<file path="src/rtl/uart_tx_arbiter.sv">
// uart_tx_arbiter
//
// Shares one uart_tx transmitter between REQ_COUNT byte-stream requesters.
// Arbitration is round-robin and packet-atomic. Once a requester is granted, it keeps the
// transmitter until it sends a byte flagged last, or until it holds req_valid low for TIMEOUT
// consecutive cycles while the arbiter is waiting for its next byte. Each byte is sequenced off
// the uart_tx done level: start pulse, wait for done to fall, then wait for done to rise.
//
// Ports
//   clk          system clock
//   rst          synchronous reset, active high
//   req_valid    per requester: a byte is offered on req_data[8r+:8]
//   req_data     one byte per requester, packed
//   req_last     per requester: the offered byte ends the packet
//   req_ready    per requester: 1-cycle pop pulse, the byte was taken
//   grant        one-hot owner of the transmitter, all zero when idle
//   tx_data      byte for uart_tx, held from tx_start until the next tx_start
//   tx_start     1-cycle start pulse for uart_tx
//   tx_done      uart_tx idle level (high = idle / byte finished)
//   busy         high whenever the arbiter is not idle
//   stall_abort  1-cycle pulse when a grant is revoked by the stall timeout
//
// All outputs come straight from flops.

module uart_tx_arbiter #(
   parameter int unsigned REQ_COUNT = 2,
   parameter int unsigned TIMEOUT   = 1023
) (
   input  logic                   clk,
   input  logic                   rst,
   input  logic [REQ_COUNT-1:0]   req_valid,
   input  logic [8*REQ_COUNT-1:0] req_data,
   input  logic [REQ_COUNT-1:0]   req_last,
   output logic [REQ_COUNT-1:0]   req_ready,
   output logic [REQ_COUNT-1:0]   grant,
   output logic [7:0]             tx_data,
   output logic                   tx_start,
   input  logic                   tx_done,
   output logic                   busy,
   output logic                   stall_abort
);

   localparam int unsigned IDX_W = $clog2(REQ_COUNT);
   localparam int unsigned TO_W  = $clog2(TIMEOUT + 1);

   typedef enum logic [1:0] {
      StIdle,
      StSend,
      StWaitLo,
      StWaitHi
   } state_e;

   state_e                 state_q, state_d;
   logic [IDX_W-1:0]       cur_q, cur_d;
   logic [IDX_W-1:0]       last_idx_q, last_idx_d;
   logic [TO_W-1:0]        stall_cnt_q, stall_cnt_d;
   logic                   last_q, last_d;
   logic [REQ_COUNT-1:0]   grant_q, grant_d;
   logic [REQ_COUNT-1:0]   req_ready_q, req_ready_d;
   logic [7:0]             tx_data_q, tx_data_d;
   logic                   tx_start_q, tx_start_d;
   logic                   busy_q, busy_d;
   logic                   stall_abort_q, stall_abort_d;

   // Signals of the currently granted requester.
   logic                   sel_valid;
   logic                   sel_last;
   logic [7:0]             sel_data;

   // Round-robin winner among the valid requesters.
   logic                   found;
   logic [IDX_W-1:0]       pick;
   logic [REQ_COUNT-1:0]   pick_oh;

   always_comb begin : sel_mux
      sel_valid = 1'b0;
      sel_last  = 1'b0;
      sel_data  = 8'h00;
      for (int unsigned r = 0; r < REQ_COUNT; r++) begin
         if (cur_q == IDX_W'(r)) begin
            sel_valid = req_valid[r];
            sel_last  = req_last[r];
            sel_data  = req_data[8*r +: 8];
         end
      end
   end

   // Scan last_idx+1, last_idx+2, ... wrapping, so the requester that finished most recently
   // is considered last. The modulo keeps this correct for non-power-of-two REQ_COUNT.
   always_comb begin : rr_pick
      found   = 1'b0;
      pick    = '0;
      pick_oh = '0;
      for (int unsigned k = 1; k <= REQ_COUNT; k++) begin
         for (int unsigned r = 0; r < REQ_COUNT; r++) begin
            if (!found && req_valid[r] && (((32'(last_idx_q) + k) % REQ_COUNT) == r)) begin
               found      = 1'b1;
               pick       = IDX_W'(r);
               pick_oh[r] = 1'b1;
            end
         end
      end
   end

   always_comb begin : fsm_next
      state_d       = state_q;
      cur_d         = cur_q;
      last_idx_d    = last_idx_q;
      stall_cnt_d   = stall_cnt_q;
      last_d        = last_q;
      grant_d       = grant_q;
      tx_data_d     = tx_data_q;
      req_ready_d   = '0;
      tx_start_d    = 1'b0;
      stall_abort_d = 1'b0;

      case (state_q)
         StIdle: begin
            if (found) begin
               cur_d       = pick;
               grant_d     = pick_oh;
               stall_cnt_d = '0;
               state_d     = StSend;
            end
         end

         StSend: begin
            if (sel_valid && tx_done) begin
               tx_data_d   = sel_data;
               tx_start_d  = 1'b1;
               // grant_q is already the one-hot of cur_q.
               req_ready_d = grant_q;
               last_d      = sel_last;
               stall_cnt_d = '0;
               state_d     = StWaitLo;
            end else if (!sel_valid) begin
               if (stall_cnt_q == TO_W'(TIMEOUT - 1)) begin
                  grant_d       = '0;
                  last_idx_d    = cur_q;
                  stall_abort_d = 1'b1;
                  stall_cnt_d   = '0;
                  state_d       = StIdle;
               end else begin
                  stall_cnt_d = stall_cnt_q + TO_W'(1);
               end
            end
         end

         // uart_tx drops done once it has latched the byte.
         StWaitLo: begin
            if (!tx_done) begin
               state_d = StWaitHi;
            end
         end

         StWaitHi: begin
            if (tx_done) begin
               if (last_q) begin
                  grant_d    = '0;
                  last_idx_d = cur_q;
                  state_d    = StIdle;
               end else begin
                  state_d = StSend;
               end
            end
         end

         default: begin
            grant_d = '0;
            state_d = StIdle;
         end
      endcase

      busy_d = (state_d != StIdle);
   end

   always_ff @(posedge clk) begin
      if (rst) begin
         state_q       <= StIdle;
         cur_q         <= '0;
         last_idx_q    <= IDX_W'(REQ_COUNT - 1);
         stall_cnt_q   <= '0;
         last_q        <= 1'b0;
         grant_q       <= '0;
         req_ready_q   <= '0;
         tx_data_q     <= 8'hFF;
         tx_start_q    <= 1'b0;
         busy_q        <= 1'b0;
         stall_abort_q <= 1'b0;
      end else begin
         state_q       <= state_d;
         cur_q         <= cur_d;
         last_idx_q    <= last_idx_d;
         stall_cnt_q   <= stall_cnt_d;
         last_q        <= last_d;
         grant_q       <= grant_d;
         req_ready_q   <= req_ready_d;
         tx_data_q     <= tx_data_d;
         tx_start_q    <= tx_start_d;
         busy_q        <= busy_d;
         stall_abort_q <= stall_abort_d;
      end
   end

   assign req_ready   = req_ready_q;
   assign grant       = grant_q;
   assign tx_data     = tx_data_q;
   assign tx_start    = tx_start_q;
   assign busy        = busy_q;
   assign stall_abort = stall_abort_q;

endmodule

</file>
<file path="config.mk">
export PLATFORM = ihp-sg13g2
export DESIGN_NAME = uart_tx_arbiter
export DESIGN_NICKNAME = d
export VERILOG_FILES = /design/src/rtl/uart_tx_arbiter.sv
export SDC_FILE = /design/constraint.sdc
export NUM_CORES = 1
export LEC_CHECK = 0
export BUFFER_PORTS_ARGS = -buffer_cell sg13g2_buf_2
export CAP_MARGIN = 10
export CORE_ASPECT_RATIO = 1.25
export CORE_MARGIN = 24
export CORE_UTILIZATION = 35
export DETAILED_ROUTE_END_ITERATION = 8
export GPL_ROUTABILITY_DRIVEN = 0
export SLEW_MARGIN = 5
export SYNTH_ARGS = -nofsm -noshare
export SYNTH_HDL_FRONTEND = slang
export SYNTH_SLANG_ARGS = --single-unit
</file>
<file path="constraint.sdc">
create_clock -name clk -period 1.5 [get_ports clk]
set_input_delay 0.45 -clock clk [delete_from_list [all_inputs] [get_ports clk]]
set_output_delay 0.45 -clock clk [all_outputs]
set_load 0.01 [all_outputs]
</file>
==> results of run 1 <==
-- cells in the final DEF, fill, tap and decap left out, drive strengths merged --
| cell type | netlist | layout |
|---|---|---|
| tiehi | 1 | 30 |
| buf | 6 | 61 |
| a21oi | 10 | 10 |
| inv | 4 | 6 |
| or4 | 1 | 1 |
| nand2 | 10 | 10 |
| mux2 | 18 | 18 |
| xor2 | 7 | 7 |
| or2 | 8 | 8 |
| nor3 | 6 | 6 |
| xnor2 | 2 | 2 |
| a221oi | 2 | 2 |
| nor2b | 2 | 2 |
| dfrbpq | 30 | 30 |
| and3 | 1 | 1 |
| nand4 | 5 | 5 |
| nand2b | 5 | 5 |
| nand3 | 5 | 5 |
| and2 | 6 | 6 |
| nand3b | 2 | 2 |
| nor2 | 23 | 23 |
| o21ai | 2 | 2 |
-- power breakdown --
| group | switching, mW | internal [mW] |
|---|---|---|
| Combinational | 0.103 | 0.110 |
| Clock | 0.184 | 0.223 |
| Sequential | 0.0172 | 1.10 |
| Total | 0.304 | 1.43 |
-- cell families (layout without fill, tap and decap cells) --
| kind of cell | after synthesis | count (layout) | synth area share |
|---|---|---|---|
| other cells | 1 | 30 | 0.002616 |
| compound gates | 14 | 14 | 0.04971 |
| simple gates | 74 | 74 | 0.2296 |
| mux | 18 | 18 | 0.1177 |
| xor+xnor | 9 | 9 | 0.04709 |
| flops | 30 | 30 | 0.5298 |
| buf+inv | 10 | 67 | 0.02354 |
-- layout make-up --
cell class	instances	area [um^2]	share of cell area
Multi-Input combinational cell	115	1232	0.3466
Timing Repair Buffer	52	471.7	0.1327
Inverter	4	21.77	0.006126
Tie cell	30	217.7	0.06126
Clock buffer	9	130.6	0.03675
Clock inverter	2	10.89	0.003063
Sequential cell	30	1470	0.4135
-- worst max-delay path: cells and delay by family --
kind,cells,cell delay (ns)
and+or+nand+nor,3,0.51
AOI/OAI and AO/OA,1,0.23
muxes,1,0.15
buffers and inverters,1,0.06
-- per-layer routing --
| layer | vias up | track usage | share of wire |
|---|---|---|---|
| Metal3 | 19 | 0.05613 | 0.42 |
| Metal4 | 0 | 0.0002465 | 0.015 |
| Metal2 | 496 | 0.09566 | 0.57 |
| Metal5 | - | 0 | 0 |
| Metal1 | 692 | - | - |
-- stage by stage --
stage | setup WS, ns | cells | power [mW] | utilization
detailed placement | 0.01230 | 231 | 1.340 | 0.4560
global route | 0.1465 | 242 | 1.811 | 0.4749
floorplan | 0.08438 | 185 | 1.262 | -
global placement | 0.03211 | 231 | 1.339 | 0.4560
finish | 0.2029 | 242 | 1.737 | 0.4749
CTS | 0.2452 | 242 | 1.752 | 0.4749
-- registers in the layout (all words and copies together), names as in the netlist --
signal / cells
last_q: 1
state_q: 2
tx_start: 1
tx_data: 8
stall_cnt_q: 10
grant: 2
req_ready: 2
cur_q: 1
busy: 1
last_idx_q: 1
stall_abort: 1
-- path summary, 6_finish.rpt --
path,start,cells past startpoint,to
hold reg to reg,grant[1],1,req_ready[1]
setup reg to reg,cur_q,5,cur_q
hold / removal,grant[1],1,req_ready[1]
setup / recovery,req_valid[1],6,cur_q
-- Yosys cell counts --
cell      number
dfrbpq_1      30
o21ai_1        2
and2_1         6
nand2b_1       5
nand2_1       10
and3_1         1
xor2_1         7
a21oi_1       10
nand3b_1       2
or4_1          1
a221oi_1       2
or2_1          8
xnor2_1        2
nor2b_1        2
tiehi          1
buf_1          6
nand4_1        5
nand3_1        5
nor3_1         6
nor2_1        23
inv_1          4
mux2_1        18
==> metrics, run 1 <==
H-tree depth=3; pwr/cell area=488.6 nW/um^2; Num CTS Buffers=9; Slew HR=0.9073; Clock Tree Buf Depth=2; Crit path arrival time=1.40 ns; status=finished clean; RSZ-0062 raised after global routing=no; Metal3 wire len=2021 um; endpoint class of the critical path=flip-flop; die area=18830 um^2; LEAKAGE=256.3 nW; Hold Path Class=flip-flop to flip-flop; Max-cap violations=0; ratio of cells with drive above 1 in the final layout=0.2066; Setup Buffers After CTS=0; Worst path max stage delay=0.23 ns; critical path class=primary input to flip-flop; Setup-failing EPs final=0; Yosys cell types=22; All-Layer GR Usage=0.03697; post-route clock period utilization=0.8647; placed wire-length estimate=3956 um; syn_area_per_cell=about 18 um^2; CORE AREA=7484 um^2; Final Hold Fails=0; final WL=4857 um; iteration count of the initial detailed-routing pass=4; tap cells=0; root buffer cell=buf_4; std cell rows=25; Post-Syn Area=about 2800 um^2; fillers=467; Min Hold Slack=between 0.2 and 0.3 ns; total negative slack=0 ns; Final Max Slew Viols=0; Starting Density=0.3707; max-fanout violation count=0; Metal2 WL=2761 um; crit path max fanout=3; post-synth top area share=0.5298; CP Cell Sequence=buf_2 > mux2_1 > or4_1 > a221oi_1 > nand4_1 > and2_1; antenna viol nets, final=0; first-pass GRT wire length=~7400 um; Synth area leader=dfrbpq_1; Seq cells post-synth=30; DR vias/cell=roughly 5.0; post_cts resized=0; peak supply drop=3903 uV; Period minus WS final=roughly 1.3 ns; cells after synthesis=roughly 160; TritonCTS Sinks=30; GRT Residual Overflow=0; total number of vias=around 1200; Post-CTS Hold Buffers=0; Die Span Y=147.5 um; Synth area leaders=dfrbpq_1, mux2_1, nor2_1; CTS tree=done; Peak Freq=~0.77 GHz; clock-pin slew of the registers on the worst-case setup and hold paths=0.04 ns; initial antenna violation count=0; starting DRC count in detailed routing=44; register area share after synthesis=0.5298; pin count of the biggest net entering global routing=9; IO Port Bufs=37; Top Ports=38; Slowest cell on crit path=or4_1; Clk Latency, worst-skew pair=0.21 ns; P&R area growth vs syn=28.12%; diode count=0; Nets=265; slew at the pin with the worst max-slew slack=0.2325 ns; Post-route DRC=0; Metal4 routed WL=74 um; Syn. warnings=1; drt wl/cell=20.07 um; type of origin of the critical path=primary input; Placed Area=3413 um^2; vias in the first global route=1204; die width=127.6 um; Register-to-Register Setup Slack=about 0.25 ns; fin area=3554 um^2; final setup skew=approximately 0.0020 ns; worst endpoint required time=1.60 ns
Power figures use the tool's default switching activity.
==> run 2: changes to the inputs <==
CTS_BUF_LIST = sg13g2_buf_8   (was not set)
==> run 2 against run 1 <==
- total power increased by 15%
- routed wire length down 0.66%
- hold slack lost 0.0032 ns
- sequential cell count did not move
- largest power group unchanged
- core utilization is 1.1 points higher
- register-to-register slack barely moved
- count of clock-buffer cells in the layout is the same
- die area unchanged
- clock skew barely moved
==> metrics, run 2 (synthesis results as in run 1) <==
status=finished clean; max reg flops=10; GRT Residual Overflow=0; first-pass GRT wire length=7452 um; drt wl/cell=approximately 20 um; setup ws final=0.1579 ns; diode count=0; Multi-input gate area=1232 um^2; Die Span Y=between 100 and 150 um; Starting Density=0.3707; final WL=4825 um; worst endpoint required time=between 1.5 and 2 ns; slew at the pin with the worst max-slew slack=0.2324 ns; total negative slack=0 ns; clock-pin slew of the registers on the worst-case setup and hold paths=roughly 0.020 ns; total number of vias=1203; Slew HR=0.9073; Placed Area=approximately 3400 um^2; antenna viol nets, final=0; Max-cap violations=0; Peak Freq=0.7451 GHz; Metal4 usage=0.0007396; Clock Tree Buf Depth=2; std cell rows=25; commonest non-fill, non-tap cell in the layout=buf_2; IO Port Bufs=37; iteration count of the initial detailed-routing pass=4; sequential cell area=1470 um^2; Inst Count DP=approximately 230; Hold Path Class=flip-flop to flip-flop; Nets=265; pwr/cell area=549.4 nW/um^2; initial antenna violation count=0; die area=18830 um^2; total power=between 1.5 and 2 mW; Finished Core Util=0.4858; Min Hold Slack=0.2843 ns; Clk Latency, worst-skew pair=0.17 ns; Metal4 routed WL=62 um; RSZ-0062 raised after global routing=no; endpoint class of the critical path=flip-flop; post-place setup slack=0.01230 ns; Post-CTS Hold Buffers=0; P&R area growth vs syn=31.07%; critical path class=primary input to flip-flop; LEAKAGE=about 250 nW; CP Cell Sequence=buf_2 > mux2_1 > or4_1 > a221oi_1 > nand4_1 > and2_1; type of origin of the critical path=primary input; Metal3 wire len=~2000 um; starting DRC count in detailed routing=35; placed wire-length estimate=3956 um; die width=127.6 um; Crit path arrival time=1.40 ns; vias in the first global route=1211; Worst path max stage delay=0.23 ns; Final Non-Filler Cells=242; TritonCTS Sinks=30; max-fanout violation count=0; GRT busiest layer=Metal2; post-route clock period utilization=0.8948; Top Ports=38; fin area=3636 um^2; Num CTS Buffers=9; Slowest cell on crit path=or4_1; All-Layer GR Usage=0.03740; Final Hold Fails=0; Period minus WS final=1.342 ns; Top reg by flops=stall_cnt_q; root buffer cell=buf_8; CORE AREA=7484 um^2; CTS tree=done; pin count of the biggest net entering global routing=9; Setup-failing EPs final=0; H-tree depth=3; Setup Buffers After CTS=0; GR Util Metal2=0.09615; most frequent cells in the layout=buf_2, dfrbpq_1, tiehi, nor2_1, mux2_1; Post-route DRC=0; GRT Metal3 Usage=0.05690; tap cells=0; Final Max Slew Viols=0; Metal2 WL=between 2000 and 3000 um; crit path max fanout=3; ratio of cells with drive above 1 in the final layout=0.2066; post_cts resized=0; DR vias/cell=4.971; final setup skew=0.001726 ns; fillers=464; peak supply drop=3310 uV
## run 2: changes by cell type in the layout (fill, tap and decap cells not counted)
cell	previous run	this run
buf_8	1	10
buf_4	10	1
## run 2: critical path, delay by kind of cell
kind	cells	cell delay (ns)
multiplexers	1	0.14
buffers and inverters	1	0.06
AND/OR/NAND/NOR	3	0.51
AO/OA/AOI/OAI	1	0.23
## run 2: final cells by class
type / instances / area share
sequential: 30 / 0.4042
multi-input combinational: 115 / 0.3388
timing repair buffer: 52 / 0.1297
tie: 30 / 0.05988
clock buffer: 9 / 0.05838
inverter: 4 / 0.005988
clock inverter: 2 / 0.002994
## run 2: path summary, 6_finish.rpt
kind	from	to	slack (ns)	depth (start not counted)
setup / recovery	req_valid[1]	cur_q	0.16	6
hold / removal	grant[1]	req_ready[1]	0.28	1
setup reg to reg	stall_cnt_q[3]	cur_q	0.25	5
hold reg to reg	grant[1]	req_ready[1]	0.28	1
## run 2: metal layers
layer	up-vias	part of all wire
Metal1	696	-
Metal2	494	0.57
Metal3	13	0.42
Metal4	0	0.013
Metal5	-	0
## run 2: report_power, final
| part | internal, mW | switching, mW |
|---|---|---|
| clock network | 0.442 | 0.223 |
| registers | 1.10 | 0.0171 |
| logic | 0.110 | 0.103 |
| total | 1.65 | 0.343 |
==> run 3: changes to the inputs <==
ABC_AREA = 1   (was not set)
==> run 3 against run 2 <==
- register-to-register slack better by 0.10 ns
- via count is 9.0% higher
- non-clock buffer count is 7 lower
- clock skew is 0.00072 ns higher
- hold slack improved by 0.013 ns
- first-iteration DRC count is 8.6% higher
- synthesized cell count grew 22%
- sequential power rose by 4%
- global-route usage is 0.20 points higher
- sequential share of layout area increased by 0.16 points
- critical path type unchanged
==> metrics, run 3 <==
cells after synthesis=190; post_cts resized=0; Placed Area=3398 um^2; top layer in use=Metal4; synth cell count leaders=nand2_1, dfrbpq_1, nor2_1, o21ai_1, a21oi_1; Clk Latency, worst-skew pair=between 0.15 and 0.2 ns; tap cells=0; syn_area_per_cell=15.11 um^2; commonest non-fill, non-tap cell in the layout=buf_2; Die Span Y=149.3 um; ratio of cells with drive above 1 in the final layout=0.2222; Crit path arrival time=1.28 ns; sequential cell area=between 1000 and 1500 um^2; Top reg by flops=stall_cnt_q; DR vias/cell=just under 5; post-place setup slack=0.09467 ns; Max-cap violations=0; type of origin of the critical path=primary input; Metal2 WL=2644 um; IO Port Bufs=37; total power=2.078 mW; Worst path max stage delay=0.15 ns; iteration count of the initial detailed-routing pass=4; LEAKAGE=283.0 nW; Multi-input gate area=1219 um^2; post-route clock period utilization=0.8195; Yosys cell types=24; antenna viol nets, final=0; Setup-failing EPs final=0; most used cell, CP=nor2_1; final WL=4943 um; Slew HR=0.9288; Period minus WS final=1.229 ns; total number of vias=1311; fillers=504; Peak Freq=a little over 0.8 GHz; Most used DFF post-synth=dfrbpq_1; diode count=0; RSZ-0062 raised after global routing=no; final setup skew=0.002441 ns; status=finished clean; setup ws final=0.2708 ns; Post-CTS Hold Buffers=0; Hold Path Class=flip-flop to flip-flop; std cell rows=26; count leader, synth=nand2_1; Synth area leaders=dfrbpq_1, nand2_1, o21ai_1; CORE AREA=7925 um^2; hold path depth=2; cells on worst reg2reg path=11; CTS tree=done; pwr/cell area=573.7 nW/um^2; post-synth top area share=0.5120; GRT Residual Overflow=0; CP Cell Sequence=buf_2 > nand2_1 > nand2_2 > nand2_2 > nor2_2 > nor2b_2 > buf_1 > nand2b_2 > nor2_1 > nor2_1 > nor2_1; starting DRC count in detailed routing=38; Num CTS Buffers=9; Seq cells post-synth=30; All-Layer GR Usage=0.03944; P&R area growth vs syn=26.17%; Clock Tree Buf Depth=2; pin count of the biggest net entering global routing=9; Metal4 routed WL=39 um; root buffer cell=buf_8; crit path max fanout=8; vias in the first global route=1388; Starting Density=0.3622; endpoint class of the critical path=flip-flop; drt wl/cell=~18 um; clock-pin slew of the registers on the worst-case setup and hold paths=0.02 ns; Final Max Slew Viols=0; TritonCTS Sinks=30; Metal3 wire len=2258 um; H-tree depth=3; peak supply drop=about 6300 uV; total negative slack=0 ns; register area share after synthesis=0.5120; die area=19250 um^2; die width=around 130 um; Post-route DRC=0; initial antenna violation count=0; fin area=3622 um^2; Synth area leader=dfrbpq_1; critical path class=primary input to flip-flop; worst endpoint required time=1.55 ns; Post-Syn Area=2870 um^2; Final Hold Fails=0; Min Hold Slack=0.2976 ns; first-pass GRT wire length=8056 um; Top Ports=38; most frequent cells in the layout=buf_2, nand2_1, dfrbpq_1, tiehi, nor2_1; Nets=293; placed wire-length estimate=4025 um; Syn. warnings=1; max reg flops=10; Slowest cell on crit path=nor2b_2; Setup Buffers After CTS=0; slew at the pin with the worst max-slew slack=between 0.15 and 0.2 ns; max-fanout violation count=0
## run 3: changes by cell type in the layout (fill, tap and decap cells not counted), sizes merged, moves of 5 or more
cell,before,now
nand2b,5,12
nor2b,2,7
a21oi,10,15
or2,8,1
nand2,10,39
xor2,7,2
buf,61,54
o21ai,2,19
and2,6,0
mux2,18,0
inv,6,17
nand3,5,11
## run 3: final timing paths
check               start              to  slack [ns]
max          req_valid[1]  stall_cnt_q[5]        0.27
min              grant[1]    req_ready[1]        0.30
max reg2reg         cur_q  stall_cnt_q[5]        0.35
min reg2reg      grant[1]    req_ready[1]        0.30
## run 3: kinds of logic (layout without fill, tap and decap cells)
group,Yosys count,after routing,synth area share
other,1,30,0.002528
XOR/XNOR,5,5,0.02528
buffers and inverters,20,71,0.06068
AO/OA/AOI/OAI,34,34,0.1113
flip-flops,30,30,0.5120
AND/OR/NAND/NOR,100,100,0.2882
## run 3: final cells by class
| cell class | instances | share of cell area |
|---|---|---|
| Sequential cell | 30 | 0.4058 |
| Multi-Input combinational cell | 139 | 0.3367 |
| Timing Repair Buffer | 45 | 0.1087 |
| Tie cell | 30 | 0.06012 |
| Clock buffer | 9 | 0.05862 |
| Inverter | 15 | 0.02705 |
| Clock inverter | 2 | 0.003006 |
## run 3: layer usage
layer	up-vias	GRT usage
Metal1	764	-
Metal2	535	0.09793
Metal3	12	0.06331
Metal4	0	0.0002430
Metal5	-	0
## run 3: where the power goes
group	switching [mW]	total, mW	internal (mW)
clock	0.224	0.666	0.442
sequential	0.0266	1.16	1.13
combinational	0.147	0.255	0.108
## run 3: per-stage QoR
stage | utilization | instances
after floorplan | - | 219
after global placement | 0.4288 | 259
after detailed placement | 0.4288 | 259
after CTS | 0.4570 | 270
after global routing | 0.4570 | 270
final | 0.4570 | 270
## run 3: critical path: cells and delay by family
kind                   cells  cell delay (ns)
and+or+nand+nor            9             0.60
buffers and inverters      2             0.22
